### src/rtl/i2c_mon_pkg.sv
// i2c_mon_pkg
// Shared definitions for the passive I2C bus monitor: the FSM state
// encoding, the bit counter width, and the index of the ACK slot within a
// 9-clock byte frame.
package i2c_mon_pkg;

    typedef enum logic [1:0] {
        IDLE      = 2'd0,
        ADDR_BITS = 2'd1,
        DATA_BITS = 2'd2
    } mon_state_t;

    localparam int BIT_CNT_W = 4;
    localparam logic [BIT_CNT_W-1:0] ACK_BIT_IDX = 4'd8;

endpackage

### src/rtl/i2c_line_filter.sv
// i2c_line_filter
// Brings one raw, asynchronous I2C line into the clk domain and optionally
// deglitches it.
//   clk       in  system clock
//   reset     in  synchronous, active-high reset (line reads as idle-high)
//   raw_line  in  raw scl or sda level, asynchronous to clk
//   filt_line out synchronised (and, with the filter built in, debounced) level
// Build option: I2C_MON_GLITCH_FILTER_EN adds a counter that only accepts a
// new level after FILT_LEN consecutive identical synchronised samples.
// Without it the output is the synchroniser output and FILT_LEN is unused.
module i2c_line_filter #(
    parameter int FILT_LEN = 3,
    parameter int SYNC_LEN = 2
) (
    input  logic clk,
    input  logic reset,
    input  logic raw_line,
    output logic filt_line
);

    logic [SYNC_LEN-1:0] sync_q;
    logic                synced;

    // Reject parameter values the structure below cannot support.
    if (FILT_LEN < 1 || SYNC_LEN < 2) begin : g_param_check
        $error("i2c_line_filter: FILT_LEN must be >= 1 and SYNC_LEN >= 2");
    end

    // Synchroniser chain; resets to 1 so the bus reads as idle after reset.
    always_ff @(posedge clk) begin
        if (reset) begin
            sync_q <= '1;
        end else begin
            sync_q <= {sync_q[SYNC_LEN-2:0], raw_line};
        end
    end

    assign synced = sync_q[SYNC_LEN-1];

`ifdef I2C_MON_GLITCH_FILTER_EN
    localparam int CNT_W = (FILT_LEN > 1) ? $clog2(FILT_LEN + 1) : 1;

    logic [CNT_W-1:0] cnt_q;
    logic             filt_q;

    // Count how long the synchronised level has disagreed with the accepted
    // level; any agreement restarts the count, so short pulses never land.
    always_ff @(posedge clk) begin
        if (reset) begin
            cnt_q  <= '0;
            filt_q <= 1'b1;
        end else if (synced == filt_q) begin
            cnt_q <= '0;
        end else if (cnt_q == CNT_W'(FILT_LEN - 1)) begin
            cnt_q  <= '0;
            filt_q <= synced;
        end else begin
            cnt_q <= cnt_q + 1'b1;
        end
    end

    assign filt_line = filt_q;
`else
    assign filt_line = synced;
`endif

endmodule

### src/rtl/i2c_bus_monitor.sv
// i2c_bus_monitor
// Passive I2C sniffer. Detects START/STOP, deserialises each byte plus its
// ACK slot and offers it on a single-entry valid/ready byte stream. It never
// drives the bus.
//   clk        in  system clock
//   reset      in  synchronous, active-high reset
//   scl, sda   in  raw I2C lines, asynchronous to clk
//   byte_data  out captured byte (MSB first on the wire)
//   byte_addr  out byte is the first after START / repeated START
//   byte_nack  out ACK-slot level (1 = NACK)
//   byte_valid out byte_* fields valid, held until accepted
//   byte_ready in  consumer accepts when byte_valid && byte_ready
//   start_det  out one-cycle pulse on START or repeated START
//   stop_det   out one-cycle pulse on STOP
//   overrun    out sticky: a completed byte was dropped
// Build option: I2C_MON_GLITCH_FILTER_EN enables the per-line glitch filter
// inside i2c_line_filter.
module i2c_bus_monitor
    import i2c_mon_pkg::*;
#(
    parameter int FILT_LEN = 3,
    parameter int SYNC_LEN = 2
) (
    input  logic       clk,
    input  logic       reset,
    input  logic       scl,
    input  logic       sda,
    output logic [7:0] byte_data,
    output logic       byte_addr,
    output logic       byte_nack,
    output logic       byte_valid,
    input  logic       byte_ready,
    output logic       start_det,
    output logic       stop_det,
    output logic       overrun
);

    logic fscl;
    logic fsda;
    logic fscl_d;
    logic fsda_d;
    logic scl_rise;
    logic start_cond;
    logic stop_cond;

    mon_state_t           state_q;
    mon_state_t           state_d;
    logic [BIT_CNT_W-1:0] bit_cnt_q;
    logic [BIT_CNT_W-1:0] bit_cnt_d;
    logic                 shift_en;
    logic                 ack_en;

    logic [7:0] sreg_q;
    logic       pend_q;
    logic [7:0] pend_data_q;
    logic       pend_addr_q;
    logic       pend_nack_q;

    i2c_line_filter #(
        .FILT_LEN (FILT_LEN),
        .SYNC_LEN (SYNC_LEN)
    ) u_scl_filter (
        .clk       (clk),
        .reset     (reset),
        .raw_line  (scl),
        .filt_line (fscl)
    );

    i2c_line_filter #(
        .FILT_LEN (FILT_LEN),
        .SYNC_LEN (SYNC_LEN)
    ) u_sda_filter (
        .clk       (clk),
        .reset     (reset),
        .raw_line  (sda),
        .filt_line (fsda)
    );

    // One-cycle delayed copies for edge detection; idle-high after reset so
    // a line that is already low is not mistaken for a START.
    always_ff @(posedge clk) begin
        if (reset) begin
            fscl_d <= 1'b1;
            fsda_d <= 1'b1;
        end else begin
            fscl_d <= fscl;
            fsda_d <= fsda;
        end
    end

    assign scl_rise   = fscl & ~fscl_d;
    assign start_cond = fscl & fsda_d & ~fsda;
    assign stop_cond  = fscl & ~fsda_d & fsda;

    always_ff @(posedge clk) begin
        if (reset) begin
            state_q   <= IDLE;
            bit_cnt_q <= '0;
        end else begin
            state_q   <= state_d;
            bit_cnt_q <= bit_cnt_d;
        end
    end

    // START/STOP take priority and restart framing, which silently drops any
    // partial byte. Clock edges in IDLE are ignored so that traffic caught
    // mid-transfer after reset never produces a byte.
    always_comb begin
        state_d   = state_q;
        bit_cnt_d = bit_cnt_q;
        shift_en  = 1'b0;
        ack_en    = 1'b0;
        if (start_cond) begin
            state_d   = ADDR_BITS;
            bit_cnt_d = '0;
        end else if (stop_cond) begin
            state_d   = IDLE;
            bit_cnt_d = '0;
        end else if (scl_rise && (state_q != IDLE)) begin
            if (bit_cnt_q == ACK_BIT_IDX) begin
                ack_en    = 1'b1;
                bit_cnt_d = '0;
                state_d   = DATA_BITS;
            end else begin
                shift_en  = 1'b1;
                bit_cnt_d = bit_cnt_q + 1'b1;
            end
        end
    end

    // Shift data bits in MSB first; on the ACK clock stage the finished byte
    // for hand-off to the output register in the following cycle.
    always_ff @(posedge clk) begin
        if (reset) begin
            sreg_q      <= '0;
            pend_q      <= 1'b0;
            pend_data_q <= '0;
            pend_addr_q <= 1'b0;
            pend_nack_q <= 1'b0;
        end else begin
            pend_q <= ack_en;
            if (shift_en) begin
                sreg_q <= {sreg_q[6:0], fsda};
            end
            if (ack_en) begin
                pend_data_q <= sreg_q;
                pend_addr_q <= (state_q == ADDR_BITS);
                pend_nack_q <= fsda;
            end
        end
    end

    // Single-entry output register. A pop and a load may share a cycle; a
    // byte that finds the register still full is dropped and flagged.
    always_ff @(posedge clk) begin
        if (reset) begin
            byte_data  <= '0;
            byte_addr  <= 1'b0;
            byte_nack  <= 1'b0;
            byte_valid <= 1'b0;
            start_det  <= 1'b0;
            stop_det   <= 1'b0;
            overrun    <= 1'b0;
        end else begin
            start_det <= start_cond;
            stop_det  <= stop_cond;
            if (pend_q) begin
                if (!byte_valid || byte_ready) begin
                    byte_data  <= pend_data_q;
                    byte_addr  <= pend_addr_q;
                    byte_nack  <= pend_nack_q;
                    byte_valid <= 1'b1;
                end else begin
                    overrun <= 1'b1;
                end
            end else if (byte_valid && byte_ready) begin
                byte_valid <= 1'b0;
            end
        end
    end

endmodule

### config.mk
export PLATFORM = ihp-sg13g2
export DESIGN_NAME = i2c_bus_monitor
export DESIGN_NICKNAME = d
export VERILOG_FILES = /design/src/rtl/i2c_mon_pkg.sv /design/src/rtl/i2c_line_filter.sv /design/src/rtl/i2c_bus_monitor.sv
export SDC_FILE = /design/constraint.sdc
export NUM_CORES = 1
export LEC_CHECK = 0
export ABC_AREA = 1
export BUFFER_PORTS_ARGS = -buffer_cell sg13g2_buf_4
export CAP_MARGIN = 20
export CORE_MARGIN = 25
export CORE_UTILIZATION = 57
export CTS_BUF_LIST = sg13g2_buf_4 sg13g2_buf_8 sg13g2_buf_16
export CTS_CLUSTER_SIZE = 7
export DETAILED_ROUTE_END_ITERATION = 12
export GPL_ROUTABILITY_DRIVEN = 0
export GPL_TIMING_DRIVEN = 0
export PLACE_DENSITY_LB_ADDON = 0.2
export SETUP_SLACK_MARGIN = 0.15
export SYNTH_ARGS = -nofsm -noshare
export SYNTH_HDL_FRONTEND = slang
export SYNTH_SLANG_ARGS = --single-unit
### constraint.sdc
create_clock -name clk -period 1.1 [get_ports clk]
set_input_delay 0.33 -clock clk [delete_from_list [all_inputs] [get_ports clk]]
set_output_delay 0.33 -clock clk [all_outputs]
set_load 0.03 [all_outputs]
==> qor.csv, run 1 <==
metric;value;unit
ios;19;
worstSetupPathType;reg2reg;
synth_top_area_share;60.9;%
hold_viol;0;
syn_area;0.00362;mm²
ys_top_cells_by_area;dfrbpq_1 61%, nand2_1 11%, nand3_1 5.5%;
power.density;620;mW/mm²
tapCellCount;0;
status;finished clean;
maxSlewHeadroom;92.7;%
drv_slew;0;
cp_max_fo;8;
fmax;989;MHz
multiInputGateArea;0.00126;mm²
yosys.cell_types.count;17;
crit_cells;9;
comb_power_share;3.8;%
final_cells;325;
p_leak;107;nW
final_util;80.1;%
row_count;20;
skew;5.57;ps
cts_inserted_buffers;9;
wl;6380;µm
swShare;14.1;%
firstDrtPassIters;4;
tightest_slew;182;ps
dieArea;0.0168;mm²
fin_nets;329;
cp_slowest_stage_delay;220;ps
worstPathCellList;buf_2, nand2_2, nand2_2, nand2_2, buf_2, buf_8, nand3_1, nand2_1, nor2_1;
htree_levels;3;
chipHeight;130;µm
p_clk_share;22.0;%
grt_pass1_wl;9410;µm
antenna_cells;0;
die_x;130;µm
ys_seq_elements;45;
fillers;245;
root_buffer;buf_4;
first_iter_violations;122;
setup_viol;0;
clock_latency;220;ps
pwr-share-seq;74.3;%
grt_pass1_vias;1582;
hold_depth;2;
max_cap_viol_count;0;
yosysTopAreaCell;dfrbpq_1;
overflow;0;
final_area;0.00479;mm²
p_int;0.00255;W
area_growth;32.4;%
worst_ep_arrival_time;1110;ps
cp-start-kind;flip-flop;
drive_gt1_share;28.9;%
slowest_stage;dfrbpq_2;
grt_max_degree;9;
fin_hold_ws;256;ps
seq_area;0.00221;mm²
cts_sinks;45;
crit_top_cell;nand2_2;
cp.required;1200;ps
grt_usage;4.90;%
setup.worst_path.end;pend_data_q[7];
port_buffers;18;
ys_warn_count;1;
min_period_over_period;92.0;%
endpoint_kind;flip-flop;
numPlacedInstances;293;
core;0.00599;mm²
reg2reg_depth;9;
min_path_type;in2reg;
hold_buffers;0;
regToRegStartpoint;u_scl_filter.sync_q[1];
dpl.hpwl;4420;µm
crit_path_start;u_scl_filter.sync_q[1];
remaining_drc_errors;0;
num_vias;1654;
synth_cells;222;
start_util;60.5;%
cts_tree;built;
clkTransAtPathRegs;50;ps
p_sw;0.000420;W
cp_num_buf_inv;3;
r2r_end;pend_data_q[7];
fanout_violations;0;
via_per_inst;5.09;
power;0.00297;W
ys_seq_area_share;60.9;%
peakVddDrop;4.93;mV
routedWlPerCell;19.6;µm
r2r_slack;90;ps
avgSynthCellArea;16.3;µm²
period_needed;1010;ps
placed_cell_area;0.00427;mm²
rsz0062_at_grt;true;
clock_path_buffers;2;
antenna_found_initial;0;
critPathTopFamily;simple AND/OR/NAND/NOR gates;
antenna_left;0;
==> synthesized netlist by cell type, drive strengths merged <==
| cell | instances |
|---|---|
| nand3 | 22 |
| buf | 6 |
| dfrbpq | 45 |
| nor2 | 14 |
| nor3 | 3 |
| a21oi | 15 |
| nand2b | 5 |
| inv | 33 |
| nand2 | 58 |
| tiehi | 1 |
| nor2b | 10 |
| o21ai | 10 |
==> routing by layer <==
layer | vias up | wire length (µm) | global-route usage (%)
Metal2 | 739 | 3700 | 13.0
Metal3 | 32 | 2520 | 7.29
Metal1 | 883 | - | -
Metal5 | - | 0 | 0
Metal4 | 0 | 153 | 0
==> how the worst min path moves through the flow <==
stage                            from                     end  slack, ps
6_report                        reset                 overrun        260
5_1_grt                           scl  u_scl_filter.sync_q[0]        240
3_3_place_gp   u_scl_filter.sync_q[0]  u_scl_filter.sync_q[1]        250
3_5_place_dp   u_scl_filter.sync_q[0]  u_scl_filter.sync_q[1]        260
4_1_cts                         reset                 overrun        250
2_1_floorplan  u_scl_filter.sync_q[0]  u_scl_filter.sync_q[1]        250
==> power by group through the flow <==
stage,Sequential (W),Clock (W),Combinational [W]
6_report,0.00221,0.000653,0.000112
5_1_grt,0.00220,0.000733,0.000124
4_1_cts,0.00221,0.000668,0.0000927
3_5_place_dp,0.00223,0,0.0000863
3_3_place_gp,0.00223,0,0.0000813
2_1_floorplan,0.00223,0,0.0000595
==> cell usage in the layout, fill, tap and decap left out, types with 7 or more instances in the layout <==
| cell | instances |
|---|---|
| buf_4 | 28 |
| tiehi | 45 |
| nand2_2 | 27 |
| dfrbpq_1 | 40 |
| buf_8 | 7 |
| a21oi_1 | 15 |
| nand2_1 | 31 |
| o21ai_1 | 10 |
| buf_2 | 11 |
| buf_1 | 16 |
| inv_1 | 33 |
| nand3_1 | 22 |
| nor2_1 | 9 |
| nor2b_2 | 8 |
==> area by class of cell <==
cell class / count / share of cell area [%]
plain buffers: 6 / 0.946
clock buffers: 9 / 2.73
clock inverters: 3 / 0.341
inverters: 33 / 4.01
multi-input cells: 137 / 26.2
flip-flops and latches: 45 / 46.2
tie cells: 45 / 6.81
repair buffers: 47 / 12.8
==> through the flow <==
| stage | setup TNS, ps | worst slack [ps] |
|---|---|---|
| 3_5_place_dp | -1370 | -113 |
| 2_1_floorplan | 0 | 201 |
| 3_3_place_gp | 0 | 0.837 |
| 5_1_grt | 0 | 13.3 |
| 4_1_cts | 0 | 140 |
| 6_report | 0 | 88.5 |
==> repair_timing <==
action | 4_1_cts | 5_1_grt
resized for setup | 17 | 38
setup endpoints to repair | 20 | 30
pin swaps | 6 | 5
setup buffers | 13 | 7
==> sequential cells by signal, summed over array words and instances (netlist names), 2 cells and up <==
register	cells
pend_data_q	8
u_sda_filter.sync_q	2
u_scl_filter.sync_q	2
sreg_q	8
state_q	2
bit_cnt_q	4
byte_data	8
==> logic make-up after synthesis <==
logic type | Yosys count | synth area share (%)
compound gates | 25 | 6.26
buf+inv | 39 | 6.51
flops | 45 | 60.9
other cells | 1 | 0.200
simple gates | 112 | 26.2
==> worst register-to-register path, delay by kind of cell, from the launching register on <==
| kind | cells | stage delay, ps |
|---|---|---|
| buffers and inverters | 3 | 300 |
| and+or+nand+nor | 6 | 370 |
| DFF | 1 | 220 |
Power figures use the tool's default switching activity.
==> run 2, diff against run 1 <==
--- a/config.mk
+++ b/config.mk
@@ -9,3 +9,2 @@
 export BUFFER_PORTS_ARGS = -buffer_cell sg13g2_buf_4
-export CAP_MARGIN = 20
 export CORE_MARGIN = 25
==> constraint.sdc (replaced) <==
create_clock -name clk -period 1.1 [get_ports clk]
set_input_delay 0.11 -clock clk [delete_from_list [all_inputs] [get_ports clk]]
set_output_delay 0.11 -clock clk [all_outputs]
set_load 0.03 [all_outputs]
==> run 2 against run 1 <==
  * Count of clock-buffer cells in the layout is the same
  * Design area barely moved
  * Largest power group unchanged
  * Die area stayed put
  * Cell count is the same
  * Sequential power about the same
  * Sequential share of layout area is essentially flat
  * Register-to-register slack is essentially flat
  * Worst setup slack hardly changed
  * Core utilization is 0.061 points lower
  * Fmax hardly changed
  * Flip-flop and latch count unchanged
==> qor.csv, run 2 (synthesis results as in run 1) <==
metric;value;unit;change
fillers;243;;was 245
cts_tree;built;;unchanged
rsz0062_at_grt;true;;unchanged
grt_usage;4.90;%;unchanged
antenna_found_initial;0;;unchanged
area_growth;32.3;%;was 32.4%
hold_viol;0;;unchanged
antenna_cells;0;;unchanged
placed_cell_area;0.00427;mm²;unchanged
core;0.00599;mm²;unchanged
multiInputGateArea;0.00126;mm²;unchanged
remaining_drc_errors;0;;unchanged
fin_nets;329;;unchanged
peakVddDrop;4.92;mV;was 4.93 mV
min_period_over_period;92.0;%;about the same
cts_inserted_buffers;9;;unchanged
hold_buffers;0;;unchanged
dpl.hpwl;4420;µm;unchanged
root_buffer;buf_4;;unchanged
final_cells;325;;unchanged
ios;19;;unchanged
worst_ep_arrival_time;1110;ps;about the same
grt_pass1_vias;1582;;unchanged
final_area;0.00479;mm²;about the same
power.density;621;mW/mm²;was 620 mW/mm²
final_common_cell;tiehi;;unchanged
grt_max_degree;9;;unchanged
maxSlewHeadroom;92.5;%;was 92.7%
seq_area;0.00221;mm²;unchanged
fanout_violations;0;;unchanged
cp.required;1200;ps;about the same
grt_pass1_wl;9410;µm;unchanged
clkTransAtPathRegs;50;ps;about the same
cts_sinks;45;;unchanged
final_util;80.0;%;was 80.1%
clock_latency;220;ps;about the same
max_cap_viol_count;0;;unchanged
firstDrtPassIters;4;;unchanged
tapCellCount;0;;unchanged
first_iter_violations;106;;was 122
start_util;60.5;%;unchanged
largestRegisters;byte_data (8), pend_data_q (8), sreg_q (8);;unchanged
fin_hold_ws;36.4;ps;was 256 ps
dieArea;0.0168;mm²;unchanged
die_x;130;µm;unchanged
cp-start-kind;flip-flop;;unchanged
setup_viol;0;;unchanged
row_count;20;;unchanged
drive_gt1_share;28.3;%;was 28.9%
overflow;0;;unchanged
port_buffers;18;;unchanged
period_needed;1010;ps;about the same
power;0.00297;W;about the same
num_vias;1651;;was 1,654
chipHeight;130;µm;unchanged
skew;4.92;ps;was 5.57 ps
routedWlPerCell;19.7;µm;was 19.6 µm
antenna_left;0;;unchanged
final_cell_mix;45 x tiehi, 40 x dfrbpq_1, 33 x inv_1;;unchanged
htree_levels;3;;unchanged
numPlacedInstances;293;;unchanged
status;finished clean;;unchanged
worstSetupPathType;reg2reg;;unchanged
clock_path_buffers;2;;unchanged
min_path_type;in2reg;;unchanged
endpoint_kind;flip-flop;;unchanged
p_leak;108;nW;was 107 nW
fmax;989;MHz;about the same
via_per_inst;5.08;;was 5.09
wl;6390;µm;was 6380 µm
drv_slew;0;;unchanged
tightest_slew;189;ps;was 182 ps
cp_max_fo;8;;unchanged
[run 2: power by group]
| group | total, W | switching, W | internal (W) |
|---|---|---|---|
| Combinational | 0.000112 | 0.0000703 | 0.0000414 |
| Sequential | 0.00221 | 0.00000538 | 0.00220 |
| Clock | 0.000654 | 0.000345 | 0.000309 |
[run 2: critical path, cell delays in order, from the launching register on]
cell      delay (ps)
dfrbpq_2         220
buf_2             90
nand2_2           60
nand2_2           40
nand2_2           90
buf_2            120
buf_8             90
nand3_1           50
nand2_1           70
nor2_1            70
[run 2: what timing repair did]
| item | 4_1_cts | 5_1_grt |
|---|---|---|
| pin swaps | 6 | 5 |
| hold endpoints to repair | 0 | 0 |
| gates cloned | 0 | 0 |
| endpoints found under the setup margin | 20 | 30 |
| resized for setup | 17 | 36 |
| setup buffers | 13 | 7 |
[run 2: path summary, 6_finish.rpt]
path | end | startpoint | slack [ps] | depth (start not counted)
setup reg to reg | pend_data_q[7] | u_scl_filter.sync_q[1] | 90 | 9
hold / removal | overrun | reset | 40 | 2
setup / recovery | pend_data_q[7] | u_scl_filter.sync_q[1] | 90 | 9
hold reg to reg | u_sda_filter.sync_q[1] | u_sda_filter.sync_q[0] | 270 | 1
[run 2: cell type report]
type / count / area share (%)
Tie cell: 45 / 6.82
Buffer: 6 / 0.947
Inverter: 33 / 4.02
Sequential cell: 45 / 46.2
Clock inverter: 3 / 0.341
Multi-Input combinational cell: 137 / 26.2
Clock buffer: 9 / 2.73
Timing Repair Buffer: 47 / 12.7
[run 2: routing by layer]
metal   up-vias  global-route usage, %  routed length (µm)  part of all wire, %
Metal1      884                      -                   -                    -
Metal2      734                   13.0                3680                   58
Metal3       33                   7.29                2560                   40
Metal4        0                      0                 152                  2.4
Metal5        -                      0                   0                    0
[run 2: stage by stage]
stage / setup TNS (ps) / setup slack (ps)
2_1_floorplan: 0 / 201
3_3_place_gp: 0 / 45.7
3_5_place_dp: -473 / -49.6
4_1_cts: 0 / 140
5_1_grt: 0 / 13.3
6_report: 0 / 88.4
==> run 3, diff against run 2 <==
- CORE_UTILIZATION: 57 -> 55
==> run 3 against run 2 <==
  * Sequential share of layout area is 0.72 points higher
  * Clock skew up 2.8 ps
  * Via count down 3.5%
  * Total power grew 0.28%
  * Routed wire length shrank 5.3%
  * Largest cell class unchanged
  * Critical path depth did not move
==> qor.csv, run 3 (synthesis results as in run 1) <==
metric;value;unit;change
row_count;21;;was 20
dieArea;0.0172;mm²;was 0.0168 mm²
r2r_end;pend_data_q[4];;was pend_data_q[7]
antenna_left;0;;unchanged
status;finished clean;;unchanged
tapCellCount;0;;unchanged
max_cap_viol_count;0;;unchanged
grt_pass1_vias;1581;;was 1,582
cts_sinks;45;;unchanged
min_path_type;in2reg;;unchanged
remaining_drc_errors;0;;unchanged
hold_viol;0;;unchanged
slowest_stage;dfrbpq_2;;unchanged
period_needed;961;ps;was 1010 ps
final_util;73.5;%;was 80.0%
grt_usage;5.03;%;was 4.90%
worst_ep_arrival_time;1070;ps;was 1110 ps
final_cells;325;;unchanged
ios;19;;unchanged
worst_slack;139;ps;was 88.4 ps
maxSlewHeadroom;93.1;%;was 92.5%
cp_num_buf_inv;3;;unchanged
worstSetupPathType;reg2reg;;unchanged
root_buffer;buf_4;;unchanged
regToRegStartpoint;u_scl_filter.sync_q[1];;unchanged
clock_path_buffers;2;;unchanged
clkTransAtPathRegs;40;ps;was 50 ps
cp-start-kind;flip-flop;;unchanged
final_common_cell;nand2_1;;was tiehi
hold_depth;2;;unchanged
hp-start;reset;;unchanged
cts_inserted_buffers;9;;unchanged
overflow;0;;unchanged
via_per_inst;4.90;;was 5.08
antenna_cells;0;;unchanged
die_x;131;µm;was 130 µm
crit_top_cell;nor2_2;;was nand2_2
cts_tree;built;;unchanged
antenna_found_initial;0;;unchanged
htree_levels;3;;unchanged
cp_max_fo;8;;unchanged
skew;7.67;ps;was 4.92 ps
core;0.00640;mm²;was 0.00599 mm²
start_util;56.6;%;was 60.5%
drv_slew;0;;unchanged
tightest_slew;173;ps;was 189 ps
power.density;634;mW/mm²;was 621 mW/mm²
rsz0062_at_grt;true;;unchanged
numPlacedInstances;293;;unchanged
firstDrtPassIters;4;;unchanged
cp_slowest_stage_delay;220;ps;about the same
min_to;byte_valid;;was overrun
drive_gt1_share;21.8;%;was 28.3%
num_vias;1593;;was 1,651
first_iter_violations;109;;was 106
cp.required;1210;ps;was 1200 ps
routedWlPerCell;18.6;µm;was 19.7 µm
fmax;1040;MHz;was 989 MHz
dpl_worst_slack;-50.3;ps;was -49.6 ps
reg2reg_depth;9;;unchanged
peakVddDrop;10.9;mV;was 4.92 mV
fin_nets;329;;unchanged
endpoint_kind;flip-flop;;unchanged
p_leak;132;nW;was 108 nW
critPathTopFamily;simple AND/OR/NAND/NOR gates;;unchanged
grt_max_degree;9;;unchanged
worstPathCellList;inv_4, nor2_2, nand2_2, nor2_2, inv_4, nor2_2, buf_8, nand2_2, nand2_1;;was buf_2, nand2_2, nand2_2, nand2_2, buf_2, buf_8, nand3_1, nand2_1, nor2_1
chipHeight;131;µm;was 130 µm
min_period_over_period;87.4;%;was 92.0%
wl;6050;µm;was 6390 µm
clock_latency;230;ps;was 220 ps
area_growth;29.9;%;was 32.3%
dpl.hpwl;4330;µm;was 4420 µm
r2r_slack;140;ps;was 90 ps
final_cell_mix;47 x nand2_1, 45 x tiehi, 43 x dfrbpq_1;;was 45 x tiehi, 40 x dfrbpq_1, 33 x inv_1
tns;0;ps;unchanged
port_buffers;18;;unchanged
setup_viol;0;;unchanged
fanout_violations;0;;unchanged
largestRegisters;byte_data (8), pend_data_q (8), sreg_q (8);;unchanged
grt_pass1_wl;9680;µm;was 9410 µm
[run 3: cell types whose count changed in the layout (fill, tap and decap cells not counted), moves of 2 or more]
cell      before  now
buf_1         18   23
buf_2          9    6
buf_8          7    5
dfrbpq_1      40   43
dfrbpq_2       5    2
nand2_1       31   47
nand2_2       27   11
[run 3: power breakdown]
group / switching (W) / internal [W] / total (W)
registers: 0.00000538 / 0.00220 / 0.00221
clock network: 0.000360 / 0.000309 / 0.000669
logic: 0.0000667 / 0.0000399 / 0.000107
total: 0.000432 / 0.00255 / 0.00298
[run 3: how the worst max path moves through the flow]
stage	from	cells after the start	slack (ps)	end
final	u_scl_filter.sync_q[1]	9	140	pend_data_q[4]
after global routing	state_q[0]	9	50	pend_data_q[5]
after CTS	u_scl_filter.sync_q[1]	8	150	sreg_q[5]
after detailed placement	u_scl_filter.sync_q[1]	8	-50	sreg_q[1]
after global placement	u_scl_filter.sync_q[1]	7	30	sreg_q[6]
after floorplan	u_scl_filter.sync_q[1]	7	200	sreg_q[0]
[run 3: stage by stage]
step	area (µm²)	hold slack [ps]	power (W)
2_1_floorplan	3940	163	0.00229
3_3_place_gp	4200	255	0.00231
3_5_place_dp	4270	258	0.00232
4_1_cts	4590	26.1	0.00297
5_1_grt	4700	8.35	0.00307
6_report	4700	33.5	0.00298
[run 3: routing by layer]
layer,vias up,wire length (µm),global-route usage (%)
Metal5,-,0,0
Metal4,0,111,0
Metal3,28,2310,6.69
Metal2,677,3620,14.3
Metal1,888,-,-
[run 3: worst reg2reg max path, stage delays in order, from the launching register on]
cell,delay (ps)
dfrbpq_2,220
inv_4,30
nor2_2,50
nand2_2,80
nor2_2,130
inv_4,50
nor2_2,80
buf_8,100
nand2_2,50
nand2_1,50
[run 3: final cells by class]
class	count	area [µm²]
plain buffers	6	61.7
fillers	297	1700
multi-input cells	137	1210
tie cells	45	327
inverters	33	196
flip-flops and latches	45	2210
repair buffers	47	553
clock buffers	9	131
clock inverters	3	16.3
[run 3: what timing repair did]
item                                   in CTS  in global routing
gates resized for setup                    16                 18
setup endpoints to repair                  23                 31
hold buffers                                0                  0
setup buffers                              14                  6
pin swaps                                   6                  4
endpoints found under the hold margin       0                  0
